File: src/rtl/serial_add_pkg.sv
// serial_add_pkg: shared state encoding, default width and counter sizing for the serial adder
package serial_add_pkg;

    localparam logic [1:0] ST_IDLE = 2'd0;
    localparam logic [1:0] ST_RUN  = 2'd1;
    localparam logic [1:0] ST_DONE = 2'd2;

    localparam int SA_WIDTH = 8;

    typedef enum logic [1:0] {
        S_IDLE = ST_IDLE,
        S_RUN  = ST_RUN,
        S_DONE = ST_DONE
    } state_e;

    // Bit counter must hold 0..WIDTH-1 and never collapse to zero bits
    function automatic int cnt_width(input int w);
        return (w < 2) ? 1 : $clog2(w);
    endfunction

endpackage

File: src/rtl/serial_add_ctrl_if.sv
// serial_add_ctrl_if: operand and result valid/ready handshakes of the serial adder
interface serial_add_ctrl_if #(parameter int WIDTH = serial_add_pkg::SA_WIDTH);

    logic             in_valid;
    logic             in_ready;
    logic [WIDTH-1:0] a;
    logic [WIDTH-1:0] b;
    logic             cin;
    logic             out_valid;
    logic             out_ready;
    logic [WIDTH-1:0] sum;
    logic             carry_out;
    logic             busy;

    modport master (
        output in_valid, a, b, cin, out_ready,
        input  in_ready, out_valid, sum, carry_out, busy
    );

    modport slave (
        input  in_valid, a, b, cin, out_ready,
        output in_ready, out_valid, sum, carry_out, busy
    );

endinterface

File: src/rtl/serial_add_ctrl_fa_cell.sv
// fa_cell: 1-bit full adder built from two half-adder cells and an OR for the carry
module half_adder (
    input  logic a,
    input  logic b,
    output logic sum,
    output logic carry
);

    assign sum   = a ^ b;
    assign carry = a & b;

endmodule

module fa_cell (
    input  logic a,
    input  logic b,
    input  logic cin,
    output logic sum,
    output logic carry
);

    logic s0, c0, c1;

    half_adder u_ha0 (.a(a),  .b(b),   .sum(s0),  .carry(c0));
    half_adder u_ha1 (.a(s0), .b(cin), .sum(sum), .carry(c1));

    // The two half-adder carries can never both be set, so OR is exact
    assign carry = c0 | c1;

endmodule

File: src/rtl/serial_add_ctrl.sv
// serial_add_ctrl: bit-serial LSB-first adder sharing one full-adder cell over WIDTH cycles
module serial_add_ctrl
    import serial_add_pkg::*;
#(
    parameter int WIDTH = SA_WIDTH
) (
    input  logic               clk,
    input  logic               rst,
    serial_add_ctrl_if.slave   bus
);

    localparam int CW = cnt_width(WIDTH);

    state_e           state_q;
    logic [WIDTH-1:0] shift_a_q, shift_b_q, res_q, res_d, sum_q;
    logic [CW-1:0]    cnt_q, cnt_d;
    logic             carry_q, carry_out_q, in_ready_q, out_valid_q, busy_q;
    logic             s, c, last;

    fa_cell u_fa (
        .a    (shift_a_q[0]),
        .b    (shift_b_q[0]),
        .cin  (carry_q),
        .sum  (s),
        .carry(c)
    );

    // Next result word (new bit enters at the MSB), counter increment and last-bit detect
    always_comb begin
        res_d = (res_q >> 1) | (WIDTH'(s) << (WIDTH - 1));
        cnt_d = cnt_q + CW'(1);
        last  = (cnt_q == CW'(WIDTH - 1));
    end

    // Controller FSM with all handshake outputs registered
    always_ff @(posedge clk or posedge rst) begin
        if (rst) begin
            state_q     <= S_IDLE;
            shift_a_q   <= '0;
            shift_b_q   <= '0;
            res_q       <= '0;
            sum_q       <= '0;
            cnt_q       <= '0;
            carry_q     <= 1'b0;
            carry_out_q <= 1'b0;
            in_ready_q  <= 1'b1;
            out_valid_q <= 1'b0;
            busy_q      <= 1'b0;
        end else begin
            case (state_q)
                S_IDLE: begin
                    if (bus.in_valid) begin
                        shift_a_q  <= bus.a;
                        shift_b_q  <= bus.b;
                        carry_q    <= bus.cin;
                        cnt_q      <= '0;
                        in_ready_q <= 1'b0;
                        busy_q     <= 1'b1;
                        state_q    <= S_RUN;
                    end
                end
                S_RUN: begin
                    shift_a_q <= shift_a_q >> 1;
                    shift_b_q <= shift_b_q >> 1;
                    res_q     <= res_d;
                    carry_q   <= c;
                    cnt_q     <= cnt_d;
                    if (last) begin
                        sum_q       <= res_d;
                        carry_out_q <= c;
                        out_valid_q <= 1'b1;
                        busy_q      <= 1'b0;
                        state_q     <= S_DONE;
                    end
                end
                S_DONE: begin
                    if (bus.out_ready) begin
                        out_valid_q <= 1'b0;
                        in_ready_q  <= 1'b1;
                        state_q     <= S_IDLE;
                    end
                end
                default: state_q <= S_IDLE;
            endcase
        end
    end

    assign bus.in_ready  = in_ready_q;
    assign bus.out_valid = out_valid_q;
    assign bus.sum       = sum_q;
    assign bus.carry_out = carry_out_q;
    assign bus.busy      = busy_q;

endmodule

File: src/flat_wrapper.sv
// flat-port wrapper written by rule: the top's interface ports become plain ports
module serial_add_ctrl_flat import serial_add_pkg::*;
#(
    parameter int WIDTH = SA_WIDTH
)
  (clk, rst, bus_in_valid, bus_a, bus_b, bus_cin, bus_out_ready, bus_in_ready, bus_out_valid, bus_sum, bus_carry_out, bus_busy);
  serial_add_ctrl_if #(.WIDTH(WIDTH)) bus_i ();
  input  logic clk;
  input  logic rst;
  input wire logic [$bits(bus_i.in_valid)-1:0] bus_in_valid;
  input wire logic [$bits(bus_i.a)-1:0] bus_a;
  input wire logic [$bits(bus_i.b)-1:0] bus_b;
  input wire logic [$bits(bus_i.cin)-1:0] bus_cin;
  input wire logic [$bits(bus_i.out_ready)-1:0] bus_out_ready;
  output wire logic [$bits(bus_i.in_ready)-1:0] bus_in_ready;
  output wire logic [$bits(bus_i.out_valid)-1:0] bus_out_valid;
  output wire logic [$bits(bus_i.sum)-1:0] bus_sum;
  output wire logic [$bits(bus_i.carry_out)-1:0] bus_carry_out;
  output wire logic [$bits(bus_i.busy)-1:0] bus_busy;
  assign bus_i.in_valid = bus_in_valid;
  assign bus_i.a = bus_a;
  assign bus_i.b = bus_b;
  assign bus_i.cin = bus_cin;
  assign bus_i.out_ready = bus_out_ready;
  assign bus_in_ready = bus_i.in_ready;
  assign bus_out_valid = bus_i.out_valid;
  assign bus_sum = bus_i.sum;
  assign bus_carry_out = bus_i.carry_out;
  assign bus_busy = bus_i.busy;
  serial_add_ctrl #(.WIDTH(WIDTH)) u_core (.clk(clk), .rst(rst), .bus(bus_i));
endmodule
File: config.mk
export PLATFORM = ihp-sg13g2
export DESIGN_NAME = serial_add_ctrl_flat
export DESIGN_NICKNAME = d
export VERILOG_FILES = /design/src/rtl/serial_add_pkg.sv /design/src/rtl/serial_add_ctrl_if.sv /design/src/rtl/serial_add_ctrl_fa_cell.sv /design/src/rtl/serial_add_ctrl.sv /design/src/flat_wrapper.sv
export SDC_FILE = /design/constraint.sdc
export NUM_CORES = 1
export LEC_CHECK = 0
export ABC_CLOCK_PERIOD_IN_PS = 1600
export BUFFER_PORTS_ARGS = -buffer_cell sg13g2_buf_2
export CORE_MARGIN = 20
export CORE_UTILIZATION = 60
export CTS_CLUSTER_SIZE = 5
export DETAILED_ROUTE_END_ITERATION = 16
export PLACE_DENSITY = 0.95
export SLEW_MARGIN = 30
export SYNTH_ARGS = -nofsm -noshare
export SYNTH_HDL_FRONTEND = slang
export SYNTH_SLANG_ARGS = --single-unit
File: constraint.sdc
create_clock -name clk -period 1.6 [get_ports clk]
set_input_delay 0.24 -clock clk [delete_from_list [all_inputs] [get_ports clk]]
set_output_delay 0.24 -clock clk [all_outputs]
set_load 0.01 [all_outputs]
File: ihp-sg13g2_excerpts/config.mk
# Excerpt of ihp-sg13g2/config.mk
# The design's config.mk overrides what is set with ?=.
export DONT_USE_CELLS += \
sg13g2_lgcp_1 \
sg13g2_sighold \
sg13g2_slgcp_1 \
sg13g2_dfrbp_2
export MIN_ROUTING_LAYER    ?= Metal2
export MAX_ROUTING_LAYER    ?= Metal5
File: ihp-sg13g2_excerpts/tech.lef
# Excerpt of ihp-sg13g2/lef/sg13g2_tech.lef
LAYER Metal2
  TYPE ROUTING ;
  DIRECTION VERTICAL ;
  PITCH 0.48 ;
  WIDTH 0.20 ;
END Metal2
LAYER Metal3
  TYPE ROUTING ;
  DIRECTION HORIZONTAL ;
  PITCH 0.42 ;
  WIDTH 0.20 ;
END Metal3
LAYER Metal4
  TYPE ROUTING ;
  DIRECTION VERTICAL ;
  PITCH 0.48 ;
  WIDTH 0.20 ;
END Metal4
LAYER Metal5
  TYPE ROUTING ;
  DIRECTION HORIZONTAL ;
  PITCH 0.42 ;
  WIDTH 0.20 ;
END Metal5
# Excerpt of ihp-sg13g2/lef/sg13g2_stdcell.lef
SITE CoreSite
  CLASS CORE ;
  SIZE 0.48 BY 3.78 ;
END CoreSite
File: ihp-sg13g2_excerpts/setRC.tcl
# Excerpt of ihp-sg13g2/setRC.tcl
# Resistance in kohm and capacitance in pF, per um of wire. Final timing uses extracted values instead.
set_layer_rc -layer Metal2 -resistance 2.53519E-03 -capacitance 1.69121E-04
set_layer_rc -layer Metal3 -resistance 1.54329E-03 -capacitance 1.82832E-04
set_layer_rc -layer Metal4 -resistance 6.31424E-04 -capacitance 1.66454E-04
set_layer_rc -layer Metal5 -resistance 6.84051E-04 -capacitance 8.57431E-05
set_wire_rc -signal -resistance 2.07259E-03 -capacitance 1.73072E-04
set_wire_rc -clock -resistance 2.48603E-03 -capacitance 1.44812E-04
File: ihp-sg13g2_excerpts/cells.lib
/* Excerpt of the cell library that the flow read, with its values unchanged. Cells: for some kinds
   of gate, the type with the most total area after synthesis (run 1). Some cells of the worst setup
   path after layout (run 1) are included. Some of that path's arcs have their delay table, with
   only the index points near the path's slews and loads. Where several tables fit an arc's edges,
   the slowest sets its delay; tables that set no delay on this path are left out. Everything else
   is left out. */
/* ihp-sg13g2/lib/sg13g2_stdcell_typ_1p20V_25C.lib */
library (sg13g2_stdcell_typ_1p20V_25C) {
  delay_model : table_lookup;
  capacitive_load_unit (1,pf);
  leakage_power_unit : "1pW";
  time_unit : "1ns";
  voltage_unit : "1V";
  nom_temperature : 25;
  nom_voltage : 1.2;
  operating_conditions (sg13g2_stdcell_typ_1p20V_25C) {
    process : 1;
    temperature : 25;
    voltage : 1.2;
  }
  lu_table_template (TIMING_DELAY_7x7ds1) {
    variable_1 : input_net_transition;
    variable_2 : total_output_net_capacitance;
  }
  cell (sg13g2_buf_1) {
    area : 7.2576;
    pin (X) {
      direction : "output";
      function : "A";
      timing () {
        related_pin : "A";
        timing_sense : positive_unate;
        timing_type : combinational;
        cell_rise (TIMING_DELAY_7x7ds1) {
          index_1 ("0.0186, 0.0966, 0.174, 0.3294");
          index_2 ("0.001, 0.0234, 0.039, 0.0648");
          values ( \
            "0.0497009, 0.115315, 0.158891, 0.230819", \
            "0.0829743, 0.149228, 0.192875, 0.26469", \
            "0.103788, 0.170779, 0.214343, 0.286279", \
            "0.132908, 0.202704, 0.246186, 0.317797" \
          );
        }
      }
    }
    pin (A) {
      direction : "input";
      capacitance : 0.00226339;
    }
  }
  cell (sg13g2_buf_8) {
    area : 23.5872;
    cell_leakage_power : 692.69;
    pin (X) {
      direction : "output";
      function : "A";
    }
    pin (A) {
      direction : "input";
      capacitance : 0.00856578;
    }
  }
  cell (sg13g2_dfrbpq_1) {
    area : 48.9888;
    cell_leakage_power : 510.516;
    pin (Q) {
      direction : "output";
      function : "IQ";
      timing () {
        related_pin : "CLK";
        timing_sense : non_unate;
        timing_type : rising_edge;
        cell_fall (TIMING_DELAY_7x7ds1) {
          index_1 ("0.0186, 0.0966");
          index_2 ("0.001, 0.0234, 0.039");
          values ( \
            "0.154285, 0.209118, 0.243731", \
            "0.191894, 0.246853, 0.281603" \
          );
        }
      }
    }
    pin (CLK) {
      direction : "input";
      capacitance : 0.00276968;
    }
    pin (D) {
      direction : "input";
      capacitance : 0.00141962;
    }
    pin (RESET_B) {
      direction : "input";
      capacitance : 0.00508666;
    }
    ff (IQ,IQN) {
      clear : "RESET_B'";
      clocked_on : "CLK";
      next_state : "D";
    }
  }
  cell (sg13g2_mux2_1) {
    area : 18.144;
    cell_leakage_power : 246.339;
    pin (X) {
      direction : "output";
      function : "(!S*A0)+(S*A1)";
      timing () {
        related_pin : "S";
        timing_sense : negative_unate;
        timing_type : combinational;
        when : "(A0 * !A1)";
        cell_fall (TIMING_DELAY_7x7ds1) {
          index_1 ("0.0966, 0.174");
          index_2 ("0.001, 0.0234, 0.039");
          values ( \
            "0.171992, 0.237997, 0.274246", \
            "0.193266, 0.259153, 0.295551" \
          );
        }
      }
    }
    pin (A0) {
      direction : "input";
      capacitance : 0.00278055;
    }
    pin (A1) {
      direction : "input";
      capacitance : 0.00288461;
    }
    pin (S) {
      direction : "input";
      capacitance : 0.00505031;
    }
  }
  cell (sg13g2_nor2b_2) {
    area : 12.7008;
    pin (Y) {
      direction : "output";
      function : "!(A+!B_N)";
      timing () {
        related_pin : "A";
        timing_sense : negative_unate;
        timing_type : combinational;
        cell_rise (TIMING_DELAY_7x7ds1) {
          index_1 ("0.0966, 0.174");
          index_2 ("0.001, 0.0468");
          values ( \
            "0.0513053, 0.202243", \
            "0.0617032, 0.235822" \
          );
        }
      }
    }
    pin (A) {
      direction : "input";
      capacitance : 0.00567165;
    }
    pin (B_N) {
      direction : "input";
      capacitance : 0.00268047;
    }
  }
  cell (sg13g2_o21ai_1) {
    area : 9.072;
    cell_leakage_power : 126.64;
    pin (Y) {
      direction : "output";
      function : "!((A1+A2)*B1)";
    }
    pin (A1) {
      direction : "input";
      capacitance : 0.00337155;
    }
    pin (A2) {
      direction : "input";
      capacitance : 0.0033406;
    }
    pin (B1) {
      direction : "input";
      capacitance : 0.00320963;
    }
  }
}
# [Cells and area after synthesis (run 1), for the excerpt's cell types]
[synth_cell_usage] lib_cell="dfrbpq_1" count=41 area_um2=2008.5
[synth_cell_usage] lib_cell="mux2_1" count=45 area_um2=816.5
[synth_cell_usage] lib_cell="buf_8" count=5 area_um2=117.9
[synth_cell_usage] lib_cell="o21ai_1" count=10 area_um2=90.7
[synth_cell_usage] lib_cell="nor2b_2" count=1 area_um2=12.7
[synth_cell_usage] lib_cell="buf_1" count=1 area_um2=7.3
[synth_cell_usage] lib_cell="types not in the excerpt (17)" count=36 area_um2=342.8
[synth_cell_usage] lib_cell="total" count=139 area_um2=3396.5

# [Cell delays on the worst setup path of the routed design (run 1)]
# Loads are pin plus wire capacitance. Wire resistance can move a delay away from a plain table lookup.
[layout_launch] path_type="reg-to-reg" launch_clk_at_ns=0.2179
[layout_arcs] lib_cell="dfrbpq_1" arc="CLK->Q" edge_in_out="rise->fall" wire_delay_in_ns=0.0000 input_slew_ns=0.0405 output_load_pF=0.0071 cell_delay_ns=0.1798 out_arrival_ns=0.3978
[layout_arcs] lib_cell="buf_1" arc="A->X" edge_in_out="fall->fall" wire_delay_in_ns=0.0001 input_slew_ns=0.0310 output_load_pF=0.0383 cell_delay_ns=0.1464 out_arrival_ns=0.5442
[layout_arcs] lib_cell="nor2b_2" arc="A->Y" edge_in_out="fall->rise" wire_delay_in_ns=0.0003 input_slew_ns=0.1234 output_load_pF=0.0067 cell_delay_ns=0.0748 out_arrival_ns=0.6193
[layout_arcs] lib_cell="buf_1" arc="A->X" edge_in_out="rise->rise" wire_delay_in_ns=0.0000 input_slew_ns=0.0622 output_load_pF=0.0512 cell_delay_ns=0.2108 out_arrival_ns=0.8302
[layout_arcs] lib_cell="buf_1" arc="A->X" edge_in_out="rise->rise" wire_delay_in_ns=0.0012 input_slew_ns=0.2130 output_load_pF=0.0327 cell_delay_ns=0.2045 out_arrival_ns=1.0358
[layout_arcs] lib_cell="mux2_1" arc="S->X" edge_in_out="rise->fall" wire_delay_in_ns=0.0003 input_slew_ns=0.1396 output_load_pF=0.0079 cell_delay_ns=0.2040 out_arrival_ns=1.2402
[layout_path_end] arrival_ns=1.2403 required_time_ns=1.7000 path_slack_ns=0.4597

==> results of run 1 <==
[cell type report]
| cell class | count | area [sq um] | area share, % |
|---|---|---|---|
| Multi-Input combinational cell | 84 | 1210 | 31.5 |
| Sequential cell | 41 | 2010 | 52.3 |
| Clock inverter | 7 | 38.1 | 0.992 |
| Timing Repair Buffer | 49 | 415 | 10.8 |
| Clock buffer | 9 | 131 | 3.40 |
| Inverter | 7 | 38.1 | 0.992 |
[worst register-to-register path: cells and delay by family (launching register included)]
kind / cells / stage delay, ps
buffers and inverters: 3 / 570
DFF: 1 / 180
muxes: 1 / 200
and+or+nand+nor: 1 / 80
[logic make-up (layout without fill, tap and decap cells)]
| family | after synthesis | after routing | synth area share, % |
|---|---|---|---|
| compound gates | 18 | 18 | 5.29 |
| xor+xnor | 2 | 2 | 0.855 |
| buf+inv | 14 | 72 | 5.24 |
| flops | 41 | 41 | 59.1 |
| mux | 46 | 46 | 24.6 |
| simple gates | 18 | 18 | 4.86 |
[layer usage]
layer / up-vias / wire [um] / track usage [%]
Metal5: - / 0 / 0
Metal4: 0 / 58 / 0
Metal3: 13 / 2150 / 8.32
Metal2: 516 / 2920 / 14.5
Metal1: 628 / - / -
[registers in the layout, indices dropped and copies added (netlist names)]
signal / count
u_core.bus.sum: 8
u_core.cnt_q: 3
u_core.carry_q: 1
u_core.bus.in_ready: 1
u_core.bus.out_valid: 1
u_core.shift_a_q: 8
u_core.bus.busy: 1
u_core.shift_b_q: 8
u_core.state_q: 2
u_core.bus.carry_out: 1
u_core.res_q: 7
[path summary, 6_finish.rpt]
check / cells after the start / end / from / slack [ps]
worst min register to register: 2 / u_core.bus.out_valid$_DFFE_PP0P_ / u_core.bus.out_valid$_DFFE_PP0P_ / 300
min in group asynchronous: 2 / u_core.cnt_q[0]$_DFFE_PP0P_ / rst / 320
max in group asynchronous: 4 / u_core.shift_a_q[4]$_DFFE_PP0P_ / rst / 820
worst max-delay path: 5 / u_core.res_q[3]$_DFFE_PP0P_ / u_core.state_q[1]$_DFFE_PP0P_ / 460
worst max register to register: 5 / u_core.res_q[3]$_DFFE_PP0P_ / u_core.state_q[1]$_DFFE_PP0P_ / 460
worst min-delay path: 2 / u_core.bus.out_valid$_DFFE_PP0P_ / bus_out_ready / 180
[synthesized netlist by cell type (all sizes together)]
| cell type | instances |
|---|---|
| nand3b | 1 |
| nor2 | 1 |
| nor4 | 1 |
| nor3 | 1 |
| a221oi | 1 |
| a21o | 2 |
| a21oi | 3 |
| buf | 7 |
| nor2b | 3 |
| dfrbpq | 41 |
| a22oi | 2 |
| inv | 7 |
| nand2b | 4 |
| or2 | 2 |
| and2 | 2 |
| mux2 | 46 |
| xnor2 | 2 |
| o21ai | 10 |
| nand2 | 3 |
[power by group through the flow]
| stage | logic [mW] | registers, mW | clock network, mW |
|---|---|---|---|
| 2_1_floorplan | 0.946 | 2.19 | 0 |
| 3_3_place_gp | 1.09 | 2.20 | 0 |
| 3_5_place_dp | 1.14 | 2.23 | 0 |
| 4_1_cts | 1.14 | 2.21 | 0.457 |
| 5_1_grt | 1.22 | 2.24 | 0.491 |
| 6_report | 1.13 | 2.20 | 0.445 |
[stage by stage]
| step | instances | cell area [sq um] | setup WS (ps) | total power, mW |
|---|---|---|---|---|
| after floorplan | 139 | 3400 | 438 | 3.14 |
| after global placement | 181 | 3670 | 520 | 3.29 |
| after detailed placement | 181 | 3670 | 472 | 3.36 |
| after CTS | 197 | 3840 | 457 | 3.81 |
| after global routing | 197 | 3840 | 390 | 3.96 |
| final | 197 | 3840 | 460 | 3.78 |
==> impl_metrics.tcl, run 1 <==
set metrics [dict create \
    grt_pass1_wl_um 8120 \
    finalSetupViolCount 0 \
    drtIter0Drc 37 \
    grt_setup_unrepaired "no" \
    taps 0 \
    root_buffer "buf_4" \
    clock.fmax_mhz 877 \
    crit_path_end_kind "flop" \
    synth_seq_area_share_pct 59.1 \
    postLayoutCoreUtil_pct 71.4 \
    clk_path_buf_depth 2 \
    hpwl_um 4060 \
    hold_violations 0 \
    syn_nets 160 \
    finalCritPeriodShare_pct 71.3 \
    netSwitchingFraction_pct 22.3 \
    skew_ps 4.30 \
    synthCells 139 \
    final.fill_count 235 \
    cts-resized-gates 0 \
    fin_tns_setup_ps 0 \
    core_area_sq_um 5380 \
    grt_max_degree 9 \
    yosys.area.top_type "dfrbpq_1" \
    path_class "flop to flop" \
    worstMarginPinSlew_ps 227 \
    post_cts.repair.setup_buffers 0 \
    drt_pass1_iterations 4 \
    drc_errors 0 \
    grt_pass1_vias 1275 \
    viasPerCell 5.87 \
    routedWlPerCell_um 26.0 \
    clkPwrFrac_pct 11.8 \
    fp.dieW_um 115 \
    synth.avg_cell_area_sq_um 24.4 \
    cts_hold_buf 0 \
    crit_fanout 8 \
    cp_common_cell "buf_1" \
    arrival_ps 1240 \
    cts_tree "built" \
    ys_top_cells_by_area "dfrbpq_1, mux2_1, buf_8" \
    startpoint_type "flop" \
    synth_top_area_share_pct 59.1 \
    cp_top_family "buffers and inverters" \
    final_common_cell "mux2_1" \
    final_cell_mix "mux2_1, dfrbpq_1, buf_2" \
    start_util_pct 63.2 \
    wirelength_um 5130 \
    p_per_area_nw_per_um2 984 \
    fp.dieH_um 115 \
    fin_nets 213 \
    whs_ps 180 \
    die_area_sq_um 13300 \
    slowest_delay_ps 210 \
    io_pins 33 \
    slowest_stage "buf_1" \
    antenna_left 0 \
    seq_power_share_pct 58.3 \
    combPwrFrac_pct 29.9 \
    cts_buffers 9 \
    critPathBufInv 3 \
    hold_class "primary input to flop" \
    worstPathCellList "buf_1 -> nor2b_2 -> buf_1 -> buf_1 -> mux2_1" \
    num_vias 1157 \
    grtUsageTotal_pct 5.50 \
    max-slew-margin-rel_pct 91.0 \
    clk_pin_slew_ps 40 \
    overflow 0 \
    drive_gt1_share_pct 22.3 \
    drv_cap 0 \
    rows 19 \
    gp_congestion 0.505 \
    clkLatencyLatePin_ps 220 \
    p_int_mw 2.94 \
    synth_cell_types 23 \
    crit_required_ps 1700 \
    drv_slew 0 \
    area_delta_synth_final_pct 13.1 \
    port_buffers 32 \
    syn_area_sq_um 3400 \
    drv_fanout 0 \
    peakVddDrop_v 0.00979 \
    power_switching_mw 0.842 \
    cts.sinks 41 \
    cts.htree.levels 3 \
    post-route-min-period_ps 1140 \
    p_leak_nw 121 \
    status "finished, final reports clean" \
    synth-seq-cells 41 \
    n_antenna_cell 0 \
    synth.yosys.warnings 1 \
    grt_antenna_before_repair 0 \
]
No activity file was read; power rests on OpenSTA's default activity.
==> inputs of run 2 (changes only) <==
--- a/config.mk
+++ b/config.mk
@@ -5,13 +5,13 @@
 export SDC_FILE = /design/constraint.sdc
 export NUM_CORES = 1
 export LEC_CHECK = 0
-export ABC_CLOCK_PERIOD_IN_PS = 1600
+export ABC_CLOCK_PERIOD_IN_PS = 1200
 export BUFFER_PORTS_ARGS = -buffer_cell sg13g2_buf_2
 export CORE_MARGIN = 20
-export CORE_UTILIZATION = 60
+export CORE_UTILIZATION = 55
 export CTS_CLUSTER_SIZE = 5
 export DETAILED_ROUTE_END_ITERATION = 16
-export PLACE_DENSITY = 0.95
+export PLACE_DENSITY = 0.91
 export SLEW_MARGIN = 30
 export SYNTH_ARGS = -nofsm -noshare
 export SYNTH_HDL_FRONTEND = slang
==> constraint.sdc (replaced) <==
create_clock -name clk -period 1.2 [get_ports clk]
set_input_delay 0.18 -clock clk [delete_from_list [all_inputs] [get_ports clk]]
set_output_delay 0.18 -clock clk [all_outputs]
set_load 0.01 [all_outputs]
==> impl_metrics.tcl, run 2 (synthesized netlist as in run 1, its figures left out) <==
set metrics [dict create \
    post_cts.repair.setup_buffers 0 \
    fp.dieH_um 119 \
    hold_class "primary input to flop" \
    dp_cells 179 \
    cts_tree "built" \
    grt_antenna_before_repair 0 \
    crit_required_ps 1300 \
    antenna_left 0 \
    hold-path-cell-count 2 \
    status "finished, final reports clean" \
    grt_pass1_wl_um 8680 \
    fp.dieW_um 119 \
    clkPwrFrac_pct 11.9 \
    drive_gt1_share_pct 26.2 \
    die_area_sq_um 14100 \
    whs_ps 120 \
    n_antenna_cell 0 \
    fin_tns_setup_ps 0 \
    rows 20 \
    p_int_mw 3.95 \
    final_cell_count_no_fill 195 \
    seq_power_share_pct 58.1 \
    cts.sinks 41 \
    peakVddDrop_v 0.00824 \
    slowest_delay_ps 240 \
    clock.fmax_mhz 931 \
    gp_congestion 0.498 \
    combPwrFrac_pct 30.0 \
    drtIter0Drc 65 \
    cts_buffers 9 \
    hpwl_um 4240 \
    hold_violations 0 \
    root_buffer "buf_4" \
    drt_pass1_iterations 4 \
    final_cell_mix "mux2_1, dfrbpq_1, buf_2" \
    core_area_sq_um 5910 \
    finalSetupViolCount 0 \
    grt_max_degree 9 \
    crit_path_end_kind "flop" \
    arrival_ps 1180 \
    drv_fanout 0 \
    worstPathCellList "nand3b_1 -> nand2b_1 -> buf_2 -> mux2_1" \
    drv_slew 0 \
    cp_top_family "simple AND/OR/NAND/NOR gates" \
    grt_setup_unrepaired "no" \
    startpoint_type "flop" \
    clkLatencyLatePin_ps 220 \
    p_leak_nw 155 \
    timing.final.ws_setup_ps 126 \
    cts_hold_buf 0 \
    final_cell_area_sq_um 3860 \
    skew_ps 4.90 \
    worstMarginPinSlew_ps 244 \
    drc_errors 0 \
    critPathBufInv 1 \
    clk_pin_slew_ps 40 \
    max-slew-margin-rel_pct 90.3 \
    grt_pass1_vias 1301 \
    path_class "flop to flop" \
    start_util_pct 57.4 \
    power_switching_mw 1.15 \
    overflow 0 \
    num_vias 1147 \
    cts.htree.levels 3 \
    crit_fanout 8 \
    area_delta_synth_final_pct 13.8 \
    dp_slack_ps 130 \
    cp_num_cells 4 \
    final_common_cell "mux2_1" \
    finalCritPeriodShare_pct 89.5 \
    placed_area_sq_um 3700 \
    power.total_mw 5.10 \
    postLayoutCoreUtil_pct 65.3 \
    worst_r2r_path_depth 4 \
    port_buffers 32 \
    drv_cap 0 \
    slowest_stage "dfrbpq_1" \
    wirelength_um 5420 \
    routedWlPerCell_um 27.8 \
    io_pins 33 \
    taps 0 \
    post-route-min-period_ps 1070 \
    cts-resized-gates 0 \
    netSwitchingFraction_pct 22.6 \
    clk_path_buf_depth 2 \
    fin_nets 211 \
    p_per_area_nw_per_um2 1320 \
    grtUsageTotal_pct 5.76 \
    viasPerCell 5.88 \
]
-- run 2: layer usage --
| layer | routed length, um | vias up | track usage (%) |
|---|---|---|---|
| Metal2 | 3100 | 511 | 15.8 |
| Metal3 | 2240 | 10 | 8.29 |
| Metal4 | 79 | 0 | 0 |
| Metal5 | 0 | - | 0 |
| Metal1 | - | 626 | - |
-- run 2: power groups by stage --
stage | registers, mW | logic (mW) | clock network [mW]
global placement | 2.95 | 1.47 | 0
global route | 3.02 | 1.68 | 0.670
CTS | 2.97 | 1.55 | 0.622
floorplan | 2.93 | 1.26 | 0
finish | 2.97 | 1.53 | 0.605
detailed placement | 2.99 | 1.55 | 0
-- run 2: path summary, 6_finish.rpt --
kind | slack, ps | endpoint | from
setup / recovery | 130 | u_core.bus.sum[7]$_DFFE_PP0P_ | u_core.state_q[1]$_DFFE_PP0P_
hold / removal | 120 | u_core.bus.out_valid$_DFFE_PP0P_ | bus_out_ready
setup reg to reg | 130 | u_core.bus.sum[7]$_DFFE_PP0P_ | u_core.state_q[1]$_DFFE_PP0P_
hold reg to reg | 290 | u_core.bus.out_valid$_DFFE_PP0P_ | u_core.bus.out_valid$_DFFE_PP0P_
max in group asynchronous | 600 | u_core.bus.sum[7]$_DFFE_PP0P_ | rst
min in group asynchronous | 290 | u_core.res_q[6]$_DFFE_PP0P_ | rst
-- run 2: area by class of cell --
type,instances,area (sq um)
inverters,7,38.1
fillers,279,2050
clock buffers,9,131
flip-flops and latches,41,2010
repair buffers,47,439
clock inverters,7,38.1
multi-input cells,84,1210
==> inputs of run 3 (changes only) <==
--- a/config.mk
+++ b/config.mk
@@ -7,11 +7,13 @@
 export LEC_CHECK = 0
 export ABC_CLOCK_PERIOD_IN_PS = 1200
 export BUFFER_PORTS_ARGS = -buffer_cell sg13g2_buf_2
+export CELL_PAD_IN_SITES_DETAIL_PLACEMENT = 0
+export CELL_PAD_IN_SITES_GLOBAL_PLACEMENT = 1
 export CORE_MARGIN = 20
-export CORE_UTILIZATION = 55
+export CORE_UTILIZATION = 47
 export CTS_CLUSTER_SIZE = 5
 export DETAILED_ROUTE_END_ITERATION = 16
-export PLACE_DENSITY = 0.91
+export PLACE_DENSITY = 0.92
 export SLEW_MARGIN = 30
 export SYNTH_ARGS = -nofsm -noshare
 export SYNTH_HDL_FRONTEND = slang
==> impl_metrics.tcl, run 3 (synthesized netlist as in run 1, its figures left out) <==
set metrics [dict create \
    drtIter0Drc 27 \
    wirelength_um 5410 \
    final_cell_mix "mux2_1, dfrbpq_1, buf_2" \
    netSwitchingFraction_pct 22.4 \
    seq_power_share_pct 58.4 \
    dp_slack_ps 125 \
    grt_pass1_vias 1282 \
    die_area_sq_um 15600 \
    clk_path_buf_depth 2 \
    p_leak_nw 199 \
    post-route-min-period_ps 1100 \
    postLayoutCoreUtil_pct 58.1 \
    area_delta_synth_final_pct 14.6 \
    grt_setup_unrepaired "no" \
    grt_antenna_before_repair 0 \
    fp.dieW_um 125 \
    wl_metal3_um 2300 \
    timing.final.ws_setup_ps 99.6 \
    p_int_mw 3.93 \
    overflow 0 \
    gp_congestion 0.511 \
    drv_slew 0 \
    post_cts.repair.setup_buffers 0 \
    whs_ps 111 \
    placed_area_sq_um 3720 \
    grtUsageTotal_pct 4.99 \
    taps 0 \
    cts.sinks 41 \
    clkPwrFrac_pct 12.0 \
    power.total_mw 5.07 \
    cts_hold_buf 0 \
    fin_tns_setup_ps 0 \
    root_buffer "buf_4" \
    finalCritPeriodShare_pct 91.7 \
    crit_fanout 8 \
    drv_fanout 0 \
    hold_violations 0 \
    combPwrFrac_pct 29.6 \
    worstMarginPinSlew_ps 239 \
    dp_cells 180 \
    hold_class "primary input to flop" \
    drc_errors 0 \
    port_buffers 32 \
    grt_max_degree 9 \
    crit_required_ps 1310 \
    cts-resized-gates 0 \
    max-slew-margin-rel_pct 90.5 \
    grt_pass1_wl_um 8430 \
    io_pins 33 \
    cts.htree.levels 3 \
    crit_path_end_kind "flop" \
    drt_pass1_iterations 3 \
    status "finished, final reports clean" \
    path_class "flop to flop" \
    fin_nets 212 \
    final.fill_count 353 \
    clk_pin_slew_ps 40 \
    antenna_left 0 \
    final_cell_count_no_fill 196 \
    drv_cap 0 \
    arrival_ps 1210 \
    clkLatencyLatePin_ps 230 \
    skew_ps 3.96 \
    peakVddDrop_v 0.00742 \
    core_area_sq_um 6710 \
    rows 21 \
    viasPerCell 5.93 \
    drive_gt1_share_pct 25.5 \
    metal4_wirelength_um 44 \
    startpoint_type "flop" \
    cts_tree "built" \
    final_cell_area_sq_um 3890 \
    fp.dieH_um 125 \
    drt-metal2-wl_um 3070 \
    final_common_cell "mux2_1" \
    routedWlPerCell_um 27.6 \
    cts_buffers 9 \
    num_vias 1163 \
    power_switching_mw 1.13 \
    clock.fmax_mhz 909 \
    finalSetupViolCount 0 \
    start_util_pct 50.6 \
    p_per_area_nw_per_um2 1300 \
    n_antenna_cell 0 \
    hpwl_um 4220 \
]
-- run 3: critical path, stage by stage (launching register included) --
cell and delay, ps:
dfrbpq_1 250, nand3b_1 200, nand2b_1 200, buf_2 180
mux2_1 150
-- run 3: final cells by class --
type	count	area [sq um]	area share, %
sequential	41	2010	51.6
multi-input combinational	84	1210	31.1
timing repair buffer	48	468	12.0
inverter	7	38.1	0.979
clock inverter	7	38.1	0.979
clock buffer	9	131	3.36
-- run 3: final timing paths --
check                                       startpoint                          endpoint  slack [ps]  cells past startpoint
setup / recovery           u_core.cnt_q[0]$_DFFE_PP0P_     u_core.bus.sum[7]$_DFFE_PP0P_         100                      4
hold / removal                           bus_out_ready  u_core.bus.out_valid$_DFFE_PP0P_         110                      2
setup reg to reg           u_core.cnt_q[0]$_DFFE_PP0P_     u_core.bus.sum[7]$_DFFE_PP0P_         100                      4
hold reg to reg            u_core.bus.busy$_DFFE_PP0P_       u_core.bus.busy$_DFFE_PP0P_         300                      2
max in group asynchronous                          rst   u_core.shift_b_q[7]$_DFFE_PP0P_         580                      3
min in group asynchronous                          rst   u_core.shift_a_q[2]$_DFFE_PP0P_         310                      2
-- run 3: layer usage --
metal,global-route usage (%),part of all wire (%),up-vias
Metal5,0,0,-
Metal4,0,0.81,0
Metal3,7.67,43,4
Metal2,13.0,57,527
Metal1,-,-,632
-- run 3: power groups by stage --
stage               clock [mW]  sequential, mW  combinational (mW)
global route             0.679            3.01                1.62
CTS                      0.626            2.96                1.52
finish                   0.608            2.96                1.50
floorplan                    0            2.93                1.26
detailed placement           0            2.98                1.51
global placement             0            2.95                1.46
